--- config.mk ---
export PLATFORM = ihp-sg13g2
export DESIGN_NAME = snake_head_ctrl
export DESIGN_NICKNAME = d
export VERILOG_FILES = /design/src/rtl/snake_pkg.sv /design/src/rtl/snake_head_ctrl_move_tick.sv /design/src/rtl/snake_head_ctrl.sv
export SDC_FILE = /design/constraint.sdc
export NUM_CORES = 1
export LEC_CHECK = 0
export BUFFER_PORTS_ARGS = -buffer_cell sg13g2_buf_1
export CAP_MARGIN = 15
export CORE_ASPECT_RATIO = 1.4
export CORE_UTILIZATION = 23
export DETAILED_ROUTE_END_ITERATION = 8
export GPL_ROUTABILITY_DRIVEN = 1
export GPL_TIMING_DRIVEN = 0
export PLACE_DENSITY_LB_ADDON = 0.15
export SLEW_MARGIN = 5
export SYNTH_ARGS = -nofsm -noshare
export SYNTH_HDL_FRONTEND = slang
export SYNTH_HIERARCHICAL = 1
export SYNTH_SLANG_ARGS = --single-unit
--- constraint.sdc ---
create_clock -name clk -period 2.1 [get_ports clk]
set_input_delay 0.21 -clock clk [delete_from_list [all_inputs] [get_ports clk]]
set_output_delay 0.21 -clock clk [all_outputs]
set_load 0.05 [all_outputs]
--- src/rtl/snake_pkg.sv ---
// Shared types for the snake head controller: heading encoding, controller
// state encoding and the reverse-direction helper.
package snake_pkg;

    typedef enum logic [1:0] {
        DIR_UP,
        DIR_DOWN,
        DIR_LEFT,
        DIR_RIGHT
    } dir_t;

    typedef enum logic [1:0] {
        IDLE,
        RUN,
        OVER
    } head_state_t;

    // True when b is the exact opposite heading of a.
    function automatic logic is_reverse(dir_t a, dir_t b);
        return ((a == DIR_UP)    && (b == DIR_DOWN))  ||
               ((a == DIR_DOWN)  && (b == DIR_UP))    ||
               ((a == DIR_LEFT)  && (b == DIR_RIGHT)) ||
               ((a == DIR_RIGHT) && (b == DIR_LEFT));
    endfunction

endpackage

--- src/rtl/snake_head_ctrl_move_tick.sv ---
// Move tick generator: counts 0..TICK_DIV-1 while enabled and raises a
// one-cycle terminal-count pulse on the last count. The clear input holds
// the counter at zero.
module move_tick #(
    parameter int TICK_DIV = 12500000
) (
    input  logic clk,
    input  logic reset,
    input  logic enable,
    input  logic clear,
    output logic tick
);

    localparam int CW = (TICK_DIV > 2) ? $clog2(TICK_DIV) : 1;
    localparam logic [CW-1:0] TC = CW'(TICK_DIV - 1);

    logic [CW-1:0] count;

    assign tick = enable && !clear && (count == TC);

    // Free-running interval counter, restarting from zero after each tick.
    always_ff @(posedge clk or negedge reset) begin
        if (!reset) begin
            count <= '0;
        end else if (clear) begin
            count <= '0;
        end else if (enable) begin
            if (count == TC) begin
                count <= '0;
            end else begin
                count <= count + 1'b1;
            end
        end
    end

endmodule

--- src/rtl/snake_head_ctrl.sv ---
// Snake head controller: owns head position, heading, length, game-over and
// the move strobe feeding the per-cell LED array.
// Build option: define WRAP_AROUND_EN to make the head wrap at the grid edges
// instead of colliding with them.
//
// state | meaning
// IDLE  | waiting for the first valid direction press, no move strobes
// RUN   | moving one cell per tick in the pending heading
// OVER  | wall or self collision, frozen until reset
module snake_head_ctrl
    import snake_pkg::*;
#(
    parameter int ROWS      = 16,
    parameter int COLS      = 16,
    parameter int TICK_DIV  = 12500000,
    parameter int START_I   = 10,
    parameter int START_J   = 7,
    parameter int START_LEN = 3,
    parameter int MAX_LEN   = 256
) (
    input  logic        clk,
    input  logic        reset,
    input  logic        btn_up,
    input  logic        btn_down,
    input  logic        btn_left,
    input  logic        btn_right,
    input  logic [4:0]  apple_i,
    input  logic [4:0]  apple_j,
    input  logic        self_hit,
    output logic [4:0]  next_i,
    output logic [4:0]  next_j,
    output logic [4:0]  i_head,
    output logic [4:0]  j_head,
    output logic [15:0] length,
    output logic        sys,
    output logic        gameOver,
    output logic        apple_eaten
);

    localparam logic signed [5:0] ROWS_S = 6'(ROWS);
    localparam logic signed [5:0] COLS_S = 6'(COLS);
    localparam logic [15:0]       MAX_L  = 16'(MAX_LEN);

    head_state_t state;
    dir_t        dir_q;
    dir_t        pend_q;
    dir_t        press_dir;
    dir_t        ref_dir;
    logic        press_vld;
    logic        press_ok;
    logic        tick;
    logic        wall;
    logic        hit;
    logic        eat;
    logic signed [5:0] ni_s;
    logic signed [5:0] nj_s;

    move_tick #(
        .TICK_DIV(TICK_DIV)
    ) u_move_tick (
        .clk    (clk),
        .reset  (reset),
        .enable (state == RUN),
        .clear  (state != RUN),
        .tick   (tick)
    );

    // Pick one press per cycle, up > down > left > right.
    always_comb begin
        press_vld = 1'b1;
        press_dir = DIR_RIGHT;
        if (btn_up) begin
            press_dir = DIR_UP;
        end else if (btn_down) begin
            press_dir = DIR_DOWN;
        end else if (btn_left) begin
            press_dir = DIR_LEFT;
        end else if (btn_right) begin
            press_dir = DIR_RIGHT;
        end else begin
            press_vld = 1'b0;
        end
    end

    // On a committing tick the pending heading becomes the committed one in
    // the same edge, so a coincident press is judged against it.
    assign ref_dir  = (tick && !hit) ? pend_q : dir_q;
    assign press_ok = press_vld && !is_reverse(ref_dir, press_dir);

    // Candidate next cell with signed headroom for the -1 / ROWS cases.
    always_comb begin
        ni_s = $signed({1'b0, i_head});
        nj_s = $signed({1'b0, j_head});
        wall = 1'b0;
        case (pend_q)
            DIR_UP:    ni_s = ni_s - 6'sd1;
            DIR_DOWN:  ni_s = ni_s + 6'sd1;
            DIR_LEFT:  nj_s = nj_s - 6'sd1;
            default:   nj_s = nj_s + 6'sd1;
        endcase
`ifdef WRAP_AROUND_EN
        if (ni_s < 6'sd0) begin
            ni_s = ROWS_S - 6'sd1;
        end else if (ni_s >= ROWS_S) begin
            ni_s = 6'sd0;
        end
        if (nj_s < 6'sd0) begin
            nj_s = COLS_S - 6'sd1;
        end else if (nj_s >= COLS_S) begin
            nj_s = 6'sd0;
        end
`else
        wall = (ni_s < 6'sd0) || (ni_s >= ROWS_S) ||
               (nj_s < 6'sd0) || (nj_s >= COLS_S);
`endif
    end

    assign next_i = ni_s[4:0];
    assign next_j = nj_s[4:0];
    assign hit    = wall || self_hit;
    assign eat    = (next_i == apple_i) && (next_j == apple_j);

    // Controller FSM: heading capture, move commit and collision handling.
    always_ff @(posedge clk or negedge reset) begin
        if (!reset) begin
            state       <= IDLE;
            i_head      <= 5'(START_I);
            j_head      <= 5'(START_J);
            length      <= 16'(START_LEN);
            dir_q       <= DIR_RIGHT;
            pend_q      <= DIR_RIGHT;
            sys         <= 1'b0;
            apple_eaten <= 1'b0;
            gameOver    <= 1'b0;
        end else begin
            sys         <= 1'b0;
            apple_eaten <= 1'b0;
            case (state)
                IDLE: begin
                    if (press_ok) begin
                        pend_q <= press_dir;
                        state  <= RUN;
                    end
                end
                RUN: begin
                    if (press_ok) begin
                        pend_q <= press_dir;
                    end
                    if (tick) begin
                        sys <= 1'b1;
                        if (hit) begin
                            gameOver <= 1'b1;
                            state    <= OVER;
                        end else begin
                            i_head      <= next_i;
                            j_head      <= next_j;
                            dir_q       <= pend_q;
                            apple_eaten <= eat;
                            if (eat && (length < MAX_L)) begin
                                length <= length + 16'd1;
                            end
                        end
                    end
                end
                OVER: begin
                end
                default: begin
                    state <= IDLE;
                end
            endcase
        end
    end

endmodule

==> Yosys cells after proc, flatten, opt, wreduce, memory -nomap -nowiden <==
Cells that the tools add are included.
{ "classes": {"n_addsub": 6, "multipliers": 0, "n_div": 0, "order_cmp": 5, "eq_ne": 17, "shift": 0, "muxes": 22, "bitwise": 2, "n_reduce_logical": 32} }
{ "op_table": {"columns": ["operator", "count"], "rows": [
  ["24-bit 2-to-1 mux", 3],
  ["24-bit by 1-bit adder with 24-bit output (second input constant)", 1],
  ["24-bit == test (second input constant)", 1],
  ["6-bit case mux with 2 select lines", 2],
  ["16-bit by 1-bit adder with 16-bit output (second input constant)", 1],
  ["16-bit by 9-bit less-than comparator with 1-bit output (second input constant)", 1],
  ["5-bit by 1-bit adder with 6-bit output (second input constant)", 2],
  ["2-bit == test (second input constant)", 6],
  ["6-bit greater-or-equal comparator (second input constant)", 2],
  ["6-bit by 1-bit less-than comparator with 1-bit output (second input constant)", 2],
  ["2-bit 2-to-1 mux", 6],
  ["5-bit by 1-bit subtractor with 6-bit output (second input constant)", 2],
  ["5-bit == test", 2],
  ["1-bit logical AND", 10],
  ["1-bit 2-to-1 mux", 10],
  ["2-bit by 1-bit == test with 1-bit output (second input constant)", 4],
  ["2-bit logical NOT", 4],
  ["4-bit AND reduction", 2],
  ["1-bit logical OR", 7],
  ["2-bit != test (second input constant)", 3],
  ["2-bit case mux with 3 select lines", 1],
  ["3-bit AND reduction", 2],
  ["2-bit OR reduction", 2],
  ["1-bit logical NOT", 3],
  ["4 further kinds", 5]
]} }
{ "word_totals": {"regBits": 59, "latchBits": 0, "ram_bits": 0, "romBits": 0, "in_bits": 17, "output_inout_bits": 39, "elab_cells": 94, "mem_count": 0} }

==> Logic depth before layout (Yosys ltp) <==
Gate-level depths: netlist (run 1).
{ "logic_depth": {"word_depth": 19, "mapped_depth": 12, "depth_no_buf": 10} }

==> Modules after synthesis <==
The synthesis (run 1) kept the hierarchy.
{ "modules_own_cells": {"columns": ["mod", "n_inst", "cells_each", "area_per_inst_um2", "seq_area_each_um2"], "rows": [
  ["snake_head_ctrl", 1, 233, 3784.8, 1714.6],
  ["move_tick", 1, 132, 2311.5, 1175.7]
]} }

==> Worst setup path after synthesis (run 1) <==
OpenSTA, ideal clock, no wires.
{ "synth_timing": {"kind": "register to register", "start": "reg u_move_tick.count[3]", "end": "reg length[8]", "setup_ns": 0.119, "arrival_ns": 1.824, "t_required_ns": 1.981, "setup_slack_ns": 0.158, "path_stages_with_launch": 13, "path_buffers": 2, "synth_period_minus_slack_ns": 1.942, "cell_sequence": "dfrbpq_1 > nand3_1 > or2_2 > or4_1 > nor3_1 > and2_1 > and2_1 > and4_1 > buf_2 > nand4_1 > buf_4 > nor4_2 > a21o_1"} }
{ "synth_via": {"elab_chain_cells": 3} }
{ "synth_lines": {"columns": ["element", "line_no", "text"], "rows": [
  ["start: declaration", "snake_head_ctrl_move_tick.sv:17", "logic [CW-1:0] count;"],
  ["start signal: assignment", "snake_head_ctrl_move_tick.sv:31", "count <= count + 1'b1;"],
  ["24-bit == test", "snake_head_ctrl_move_tick.sv:19", "assign tick = enable && !clear && (count == TC);"],
  ["1-bit logical AND", "snake_head_ctrl_move_tick.sv:19", null],
  ["net tick", "snake_head_ctrl.sv:51", "logic tick;"],
  ["4-bit AND reduction (no line)", null, null],
  ["end signal: assignment", "snake_head_ctrl.sv:129", "length <= 16'(START_LEN);"],
  ["end signal: assignment", "snake_head_ctrl.sv:160", "length <= length + 16'd1;"],
  ["end: declaration", "snake_head_ctrl.sv:34", "output logic [15:0] length,"]
]} }
The timed path passes the listed nets, and every way through them passes these cells.
A chain may end at the register's enable or synchronous reset.

==> Worst setup path after layout (run 1) <==
{ "layout_timing": {"start": "reg u_move_tick.count[22]", "end": "reg length[7]"} }
Same word-level chain as after synthesis.

==> out/results.txt, run 1 <==
Status = finished with violations
Failing checks = fanout limit
Relative slew slack = 83.23%
Cell count after placement = 441
Fillers = 1774
Initial core utilization = 23.50%
Hold WS = 194.0 ps
Register bit count reported by yosys = 59
CTS root buf = buf_8
P_leak = 1179 nW
IO Pins = 56
Vias in the first global route = 3014
Share of layout cells above drive strength 1 = 13.18%
WL Metal2 = 7.313 mm
Max-fanout violation count = 1
H-tree Lvls = 4
Clock slew at reported path FFs = 30 ps
GRT Util Overall = 4.787%
Num rows = 50
Max VDD drop = 4.749 mV
Dominant cells by area after synthesis = dfrbpq_1 47%, xor2_1 7.1%, xnor2_1 6.4%, nor2_1 4.3%, nand3_1 2.8%
Layout Nets = 492
CTS tree = built
Area post-placement = 0.006648 sq mm
Tap cells = 0
Final Util = 29.51%
GRT overflow = 0
Total power = 3.456 mW
Slew at the pin closest to its max-slew limit = 420.5 ps
Synth Instances = 365
Required @ worst endpoint = 2260 ps
Final antenna-violating net count = 0
Yosys Warn Count = 4
Largest net degree at the start of global routing = 17
Unique cell type count in the Yosys netlist = 32
CP Class = reg -> reg
Clock Sinks = 59
Area grow syn2layout = 25.60%
CP Max Fanout = 7
Arr. time, crit path = 2190 ps
Avg Cell Area, Syn = 16.70 sq um
Synth cell count leaders = 59 x dfrbpq_1, 36 x nor2_1, 30 x xor2_1
WL Metal3 = 5.527 mm
Clock Path Buffers = 2
Worst Hold Class = in -> reg
Die Y = 227.6 um
Fin. Hold Viols = 0
Detailed Route WL = 13.12 mm
Die ar. = 0.03929 sq mm
Worst skew pair latency = 290 ps
Tmin final = 2022 ps
Pwr/cell area = 451.4 mW/mm^2
RSZ-0062 raised after global routing = yes
Max-slew violations = 0
Initial antenna violation count = 0
Endpoints failing setup = 0
Die W = 172.6 um
Placeable Area = 0.02595 sq mm
Setup crit end kind = register
Routed wire length per instance = 27.45 um
DR vias/cell = 5.923
Syn_nets = 382
Cell area after synthesis = 0.006096 sq mm
GPL Wtd Cong = 0.5277
DRC = 0
Max Freq = 494.5 MHz
Post-CTS Hold Buffers = 0
Ant. Diodes = 0
Final instance area = 0.007657 sq mm
Register area share after synthesis = 47.41%
Final Non-Filler Cells = 478
Worst Setup Start Kind = register
Post-synth top area share = 47.41%
Vias = 2831
Synth area leader = dfrbpq_1
Tcrit/Tclk final = 96.30%
First-pass GRT wire length = 20.68 mm
Port bufs = 55
Iter 0 DRT Violations = 132
Wire length on Metal4 = 279 um
Most frequent cell after synthesis = dfrbpq_1
TritonRoute pass-1 iters = 4
Cts bufs inserted = 17
DPL Wire Length = 10.09 mm
Setup Skew = 4.608 ps
Synth Flop Type = dfrbpq_1
Max-Cap Viols = 0
## critical path, cell delays in order (launching register included)
cell	delay [ps]
dfrbpq_2	190
nand2b_1	90
or4_1	200
or4_1	250
nor3_2	110
and2_1	120
and2_1	100
and4_1	190
buf_8	90
nand4_1	110
buf_4	130
nor4_2	170
xor2_1	140
## flip-flops by register name (all words and copies together), names as in the netlist
signal / count
dir_q: 2
gameOver: 1
pend_q: 2
apple_eaten: 1
u_move_tick/count: 24
i_head: 5
state: 2
length: 16
sys: 1
j_head: 5
## metal layers
metal | up-vias | global-route usage (%) | part of all wire [%]
Metal1 | 1507 | - | -
Metal2 | 1282 | 12.15 | 56
Metal3 | 42 | 7.417 | 42
Metal4 | 0 | 0 | 2.1
Metal5 | - | 0 | 0
## power by group
part	total (mW)	internal (mW)	switching [mW]
Combinational	0.235	0.100	0.135
Clock	1.58	1.14	0.431
Sequential	1.64	1.60	0.0403
Total	3.46	2.85	0.607
## cells in the final DEF, fill, tap and decap left out, types with 4 or more instances in the layout
| cell type | count |
|---|---|
| buf_1 | 98 |
| dfrbpq_1 | 46 |
| nor2_1 | 36 |
| xor2_1 | 30 |
| xnor2_1 | 27 |
| inv_1 | 26 |
| nand3_1 | 19 |
| nand2_1 | 19 |
| buf_16 | 16 |
| o21ai_1 | 14 |
| and2_1 | 14 |
| nand4_1 | 13 |
| dfrbpq_2 | 13 |
| a21oi_1 | 12 |
| nor2b_1 | 8 |
| nor3_1 | 8 |
| buf_2 | 7 |
| nand2b_1 | 7 |
| buf_8 | 6 |
| nor4_2 | 6 |
| nor3_2 | 5 |
| a21o_1 | 5 |
| and4_1 | 5 |
| buf_4 | 4 |
| nand3b_1 | 4 |
| nor4_1 | 4 |
| or4_1 | 4 |
## what timing repair did
action,4_1_cts,5_1_grt
pin swaps,7,11
setup buffers,4,11
resized for setup,7,25
endpoints found under the setup margin,18,12
## cell type report
cell class                      instances  area (sq um)  share of cell area, %
Inverter                               21         114.3                  1.493
Sequential cell                        59          2914                  38.06
Clock buffer                           17         749.3                  9.787
Timing Repair Buffer                   91         678.6                  8.863
Multi-Input combinational cell        262          2901                  37.89
Buffer                                 23         272.2                  3.555
Clock inverter                          5         27.22                 0.3555
## path summary, 6_finish.rpt
path                                        from              endpoint  slack, ps  cells after the start
setup / recovery           u_move_tick/count[22]             length[7]         80                     12
hold / removal                          self_hit              state[0]        190                      4
setup reg to reg           u_move_tick/count[22]             length[7]         80                     12
hold reg to reg                       length[14]            length[14]        270                      1
max in group asynchronous                  reset             j_head[1]       1340                      4
min in group asynchronous                  reset  u_move_tick/count[3]        400                      3
## per-stage QoR
stage,setup TNS (ps),setup slack (ps)
floorplan,0,157.5
global placement,-1879,-231.0
detailed placement,-2682,-324.7
CTS,0,11.88
global route,-178.2,-72.12
finish,0,77.67
## logic make-up after synthesis
family	count (synthesis)	share of synthesized area (%)
AO/OA/AOI/OAI	36	5.981
multiplexers	3	0.8929
flip-flops	59	47.41
AND/OR/NAND/NOR	166	26.04
XOR/XNOR	57	13.57
buffers and inverters	44	6.101
(Power assumes the default switching activity.)
==> inputs of run 2 (changes only) <==
--- a/config.mk
+++ b/config.mk
@@ -9,10 +9,11 @@
 export CAP_MARGIN = 15
 export CORE_ASPECT_RATIO = 1.4
 export CORE_UTILIZATION = 23
+export CTS_BUF_LIST = sg13g2_buf_8
 export DETAILED_ROUTE_END_ITERATION = 8
 export GPL_ROUTABILITY_DRIVEN = 1
 export GPL_TIMING_DRIVEN = 0
-export PLACE_DENSITY_LB_ADDON = 0.15
+export PLACE_DENSITY_LB_ADDON = 0.25
 export SLEW_MARGIN = 5
 export SYNTH_ARGS = -nofsm -noshare
 export SYNTH_HDL_FRONTEND = slang
==> out/results.txt, run 2 (synthesis gave the netlist of run 1 again) <==
Clock Sinks = 59
First-pass GRT wire length = 20.27 mm
H-tree Lvls = 4
Max VDD drop = 3.521 mV
Max-slew violations = 0
Die W = 172.6 um
GPL Wtd Cong = 0.5299
IO Pins = 56
Die Y = 227.6 um
Clock Path Buffers = 2
FF-to-FF Start = u_move_tick/count[13]
Area grow syn2layout = 19.32%
CTS root buf = buf_8
Final antenna-violating net count = 0
Final Util = 28.04%
Endpoints failing setup = 0
Cts bufs inserted = 17
CP Class = reg -> reg
DRC = 0
Routed wire length per instance = 26.69 um
Largest register FFs = 24
Setup Skew = 5.208 ps
Worst R2R Path Depth = 12
Largest net degree at the start of global routing = 17
Worst reg2reg setup slack = 100 ps
Initial core utilization = 23.50%
Initial antenna violation count = 0
GRT overflow = 0
RSZ-0062 raised after global routing = yes
Num rows = 50
DPL Wire Length = 9.922 mm
Worst Setup Start Kind = register
Biggest regs = u_move_tick/count x24, length x16
Relative slew slack = 83.90%
Hold_sp = self_hit
Most frequent cells in the layout = 98 x buf_1, 52 x dfrbpq_1, 36 x nor2_1, 30 x xor2_1, 27 x xnor2_1
Die ar. = 0.03929 sq mm
Area post-placement = 0.006641 sq mm
Port bufs = 55
Sink of the worst hold path = state[0]
Most common cell after layout, fill and taps aside = buf_1
Hold Path Depth = 4
Layout Nets = 492
Vias in the first global route = 2994
Max-fanout violation count = 1
Ant. Diodes = 0
Arr. time, crit path = 2100 ps
Share of layout cells above drive strength 1 = 11.30%
Tmin final = 1999 ps
Fin. Hold Viols = 0
GRT Util Overall = 4.671%
Final instance area = 0.007274 sq mm
Failing checks = fanout limit
Iter 0 DRT Violations = 181
Max-Cap Viols = 0
Pwr/cell area = 386.5 mW/mm^2
Required @ worst endpoint = 2200 ps
Setup crit end kind = register
TritonRoute pass-1 iters = 4
Worst Hold Class = in -> reg
Max Freq = 500.3 MHz
CP Max Fanout = 6
Detailed Route WL = 12.76 mm
DR vias/cell = 5.916
Tap cells = 0
Slew at the pin closest to its max-slew limit = 403.8 ps
Worst skew pair latency = 230 ps
Register name with the most flops = u_move_tick/count
Vias = 2828
Status = finished with violations
CTS tree = built
P_leak = 1189 nW
Tcrit/Tclk final = 95.19%
Placeable Area = 0.02595 sq mm
Setup TNS = 0 ps
Clock slew at reported path FFs = 30 ps
Crit. Startpoint = u_move_tick/count[13]
FF-to-FF End = length[7]
## run 2: changes by cell type in the layout (fill, tap and decap cells not counted)
cell      previous run  this run
nor3_2               5         3
buf_16              16         0
dfrbpq_1            46        52
buf_8                6        22
buf_2                7         8
nor3_1               8        10
dfrbpq_2            13         7
buf_4                4         3
nor2b_2              2         1
nor2b_1              8         9
## run 2: critical path, stage by stage (launching register included)
cell and delay, ps:
dfrbpq_2 190, and4_2 220, nand2_2 70, or4_1 260, nor3_2 100, and2_1 120, and2_1 90, and4_1 180
buf_8 90, nand4_1 100, buf_4 120, nor4_2 180, xor2_1 150
## run 2: layout make-up
cell class                 instances  area (sq um)
fill                            1806         18670
multi-input combinational        262          2883
sequential                        59          2903
buffer                            23         272.2
clock inverter                     5         27.22
timing repair buffer              91         673.1
inverter                          21         114.3
clock buffer                      17         401.0
## run 2: how the worst max path moves through the flow
stage,to,slack [ps],depth (start not counted)
5_1_grt,length[7],-20,12
3_5_place_dp,apple_eaten,-290,12
2_1_floorplan,length[8],160,12
4_1_cts,length[7],4,12
3_3_place_gp,apple_eaten,-190,11
6_report,length[7],100,12
## run 2: metal layers
layer	wire (um)	track usage [%]	part of all wire, %
Metal5	0	0	0
Metal2	7367	12.07	58
Metal3	5204	7.064	41
Metal4	187	0	1.5
## run 2: report_power, final
part | switching (mW) | total, mW | internal [mW]
registers | 0.0391 | 1.64 | 1.60
logic | 0.138 | 0.237 | 0.0996
clock network | 0.340 | 0.935 | 0.594
## run 2: repair_timing
item | CTS | global route
endpoints found under the setup margin | 16 | 12
pin swaps | 5 | 12
setup buffers | 3 | 13
hold buffers | 0 | 0
gates resized for setup | 7 | 15
## run 2: metrics by stage
stage / cells / worst slack (ps) / hold WS, ps / total power [mW]
floorplan: 365 / 157.5 / 270.1 / 1.802
finish: 478 / 101.1 / 258.1 / 2.811
detailed placement: 440 / -291.9 / 271.6 / 1.880
global route: 478 / -21.18 / 263.8 / 2.922
CTS: 465 / 4.078 / 239.2 / 2.832
global placement: 420 / -194.5 / 270.3 / 1.871
==> inputs of run 3 (changes only) <==
==> constraint.sdc (replaced) <==
create_clock -name clk -period 2.24 [get_ports clk]
set_input_delay 0.224 -clock clk [delete_from_list [all_inputs] [get_ports clk]]
set_output_delay 0.224 -clock clk [all_outputs]
set_load 0.05 [all_outputs]
==> out/results.txt, run 3 (synthesis gave the netlist of run 1 again) <==
Status = finished with violations
Failing checks = fanout limit
GPL Wtd Cong = 0.5299
Gate power share = 8.4%
Area grow syn2layout = 17.23%
CTS root buf = buf_8
Ant. Diodes = 0
Biggest regs = u_move_tick/count x24, length x16
Tcrit/Tclk final = 93.42%
Vias in the first global route = 2977
Port bufs = 55
Arr. time, crit path = 2190 ps
Placeable Area = 0.02595 sq mm
CP Class = reg -> reg
Setup crit end kind = register
Most common cell after layout, fill and taps aside = buf_1
Initial antenna violation count = 0
Slew at the pin closest to its max-slew limit = 403.4 ps
Register name with the most flops = u_move_tick/count
DR vias/cell = 5.979
Switching pwr = 0.4844 mW
Max-slew violations = 0
Worst skew pair latency = 230 ps
Detailed Route WL = 12.56 mm
Setup Skew = 5.268 ps
Largest register FFs = 24
Die Y = 227.6 um
Clk pwr share = 33.4%
TritonRoute pass-1 iters = 4
Max VDD drop = 3.307 mV
Layout Nets = 481
GRT overflow = 0
Die W = 172.6 um
CTS tree = built
Worst Hold Class = in -> reg
Final antenna-violating net count = 0
Max-Cap Viols = 0
Clock Path Buffers = 2
Share of layout cells above drive strength 1 = 8.779%
Tmin final = 2093 ps
GRT Util Overall = 4.643%
Clock Sinks = 59
Fillers = 1809
Endpoints failing setup = 0
Required @ worst endpoint = 2340 ps
Switching Fraction = 18.39%
IO Pins = 56
Post-CTS Hold Buffers = 0
Final Non-Filler Cells = 467
Max-fanout violation count = 1
Initial core utilization = 23.50%
Pwr/cell area = 368.4 mW/mm^2
First-pass GRT wire length = 20.14 mm
Largest net degree at the start of global routing = 17
Worst Setup Start Kind = register
Tap cells = 0
Max Freq = 477.9 MHz
DPL Wire Length = 9.922 mm
Relative slew slack = 83.91%
CP Max Fanout = 8
H-tree Lvls = 4
Cell count after placement = 440
P_leak = 1195 nW
P_int = 2.148 mW
Fin. Hold Viols = 0
DRC = 0
Routed wire length per instance = 26.88 um
Num rows = 50
Die ar. = 0.03929 sq mm
Clock slew at reported path FFs = 30 ps
Part of the power in registers = 58.3%
Iter 0 DRT Violations = 160
Most frequent cells in the layout = 90 x buf_1, 59 x dfrbpq_1, 36 x nor2_1, 30 x xor2_1, 27 x xnor2_1
Hold WS = 268.5 ps
Cts bufs inserted = 17
Vias = 2792
Final Util = 27.55%
run 3: cell types whose count changed in the layout (fill, tap and decap cells not counted):
cell      previous run  this run
buf_1               98        90
buf_2                8         6
buf_8               22        21
dfrbpq_1            52        59
dfrbpq_2             7         0
nand2_1             19        21
nand2_2              2         0
nor3_1              10        11
nor3_2               3         2
run 3: final cells by class:
| type | instances | area [sq um] | area share (%) |
|---|---|---|---|
| multi-input combinational | 262 | 2869 | 40.14 |
| buffer | 23 | 257.6 | 3.605 |
| clock inverter | 5 | 27.22 | 0.3808 |
| inverter | 21 | 114.3 | 1.599 |
| sequential | 59 | 2890 | 40.44 |
| clock buffer | 17 | 401.0 | 5.611 |
| timing repair buffer | 80 | 587.9 | 8.225 |
run 3: critical path, cell delays in order, from the launching register on:
cell      delay (ps)
dfrbpq_1         220
and4_2           220
nand2_1           80
or4_1            250
nor3_2           120
and2_1           120
and2_1           100
and4_1           160
buf_2            120
nand4_1          150
buf_4            130
nor4_2           150
xor2_1           150
run 3: worst paths after layout:
| path | from | end | slack, ps | cells past startpoint |
|---|---|---|---|---|
| setup / recovery | u_move_tick/count[11] | length[7] | 150 | 12 |
| hold / removal | self_hit | state[0] | 270 | 4 |
| setup reg to reg | u_move_tick/count[11] | length[7] | 150 | 12 |
| hold reg to reg | length[13] | length[13] | 280 | 1 |
| max in group asynchronous | reset | u_move_tick/count[10] | 1190 | 5 |
| min in group asynchronous | reset | pend_q[1] | 470 | 3 |
run 3: power groups by stage:
stage	sequential, mW	combinational [mW]	clock (mW)
floorplan	1.54	0.151	0
global placement	1.55	0.205	0
detailed placement	1.55	0.216	0
CTS	1.53	0.221	0.897
global route	1.54	0.248	0.951
finish	1.53	0.221	0.878
run 3: repair_timing:
item / 4_1_cts / 5_1_grt
setup buffers: 1 / 4
endpoints found under the setup margin: 7 / 10
gates resized for setup: 2 / 5
pin swaps: 1 / 4
run 3: per-stage QoR:
step | total power [mW] | setup WS [ps] | area, sq um | TNS, ps
after CTS | 2.652 | 33.26 | 7085 | 0
final | 2.633 | 147.4 | 7147 | 0
after detailed placement | 1.762 | -151.9 | 6641 | -281.9
after floorplan | 1.689 | 297.5 | 6096 | 0
after global routing | 2.737 | -2.139 | 7147 | -2.139
after global placement | 1.755 | -54.51 | 6496 | -103.8
run 3: metal layers:
metal | vias to the layer above | wire length (um) | track usage [%]
Metal5 | - | 0 | 0
Metal4 | 0 | 110 | 0
Metal3 | 34 | 5186 | 7.046
Metal2 | 1277 | 7258 | 11.97
Metal1 | 1481 | - | -
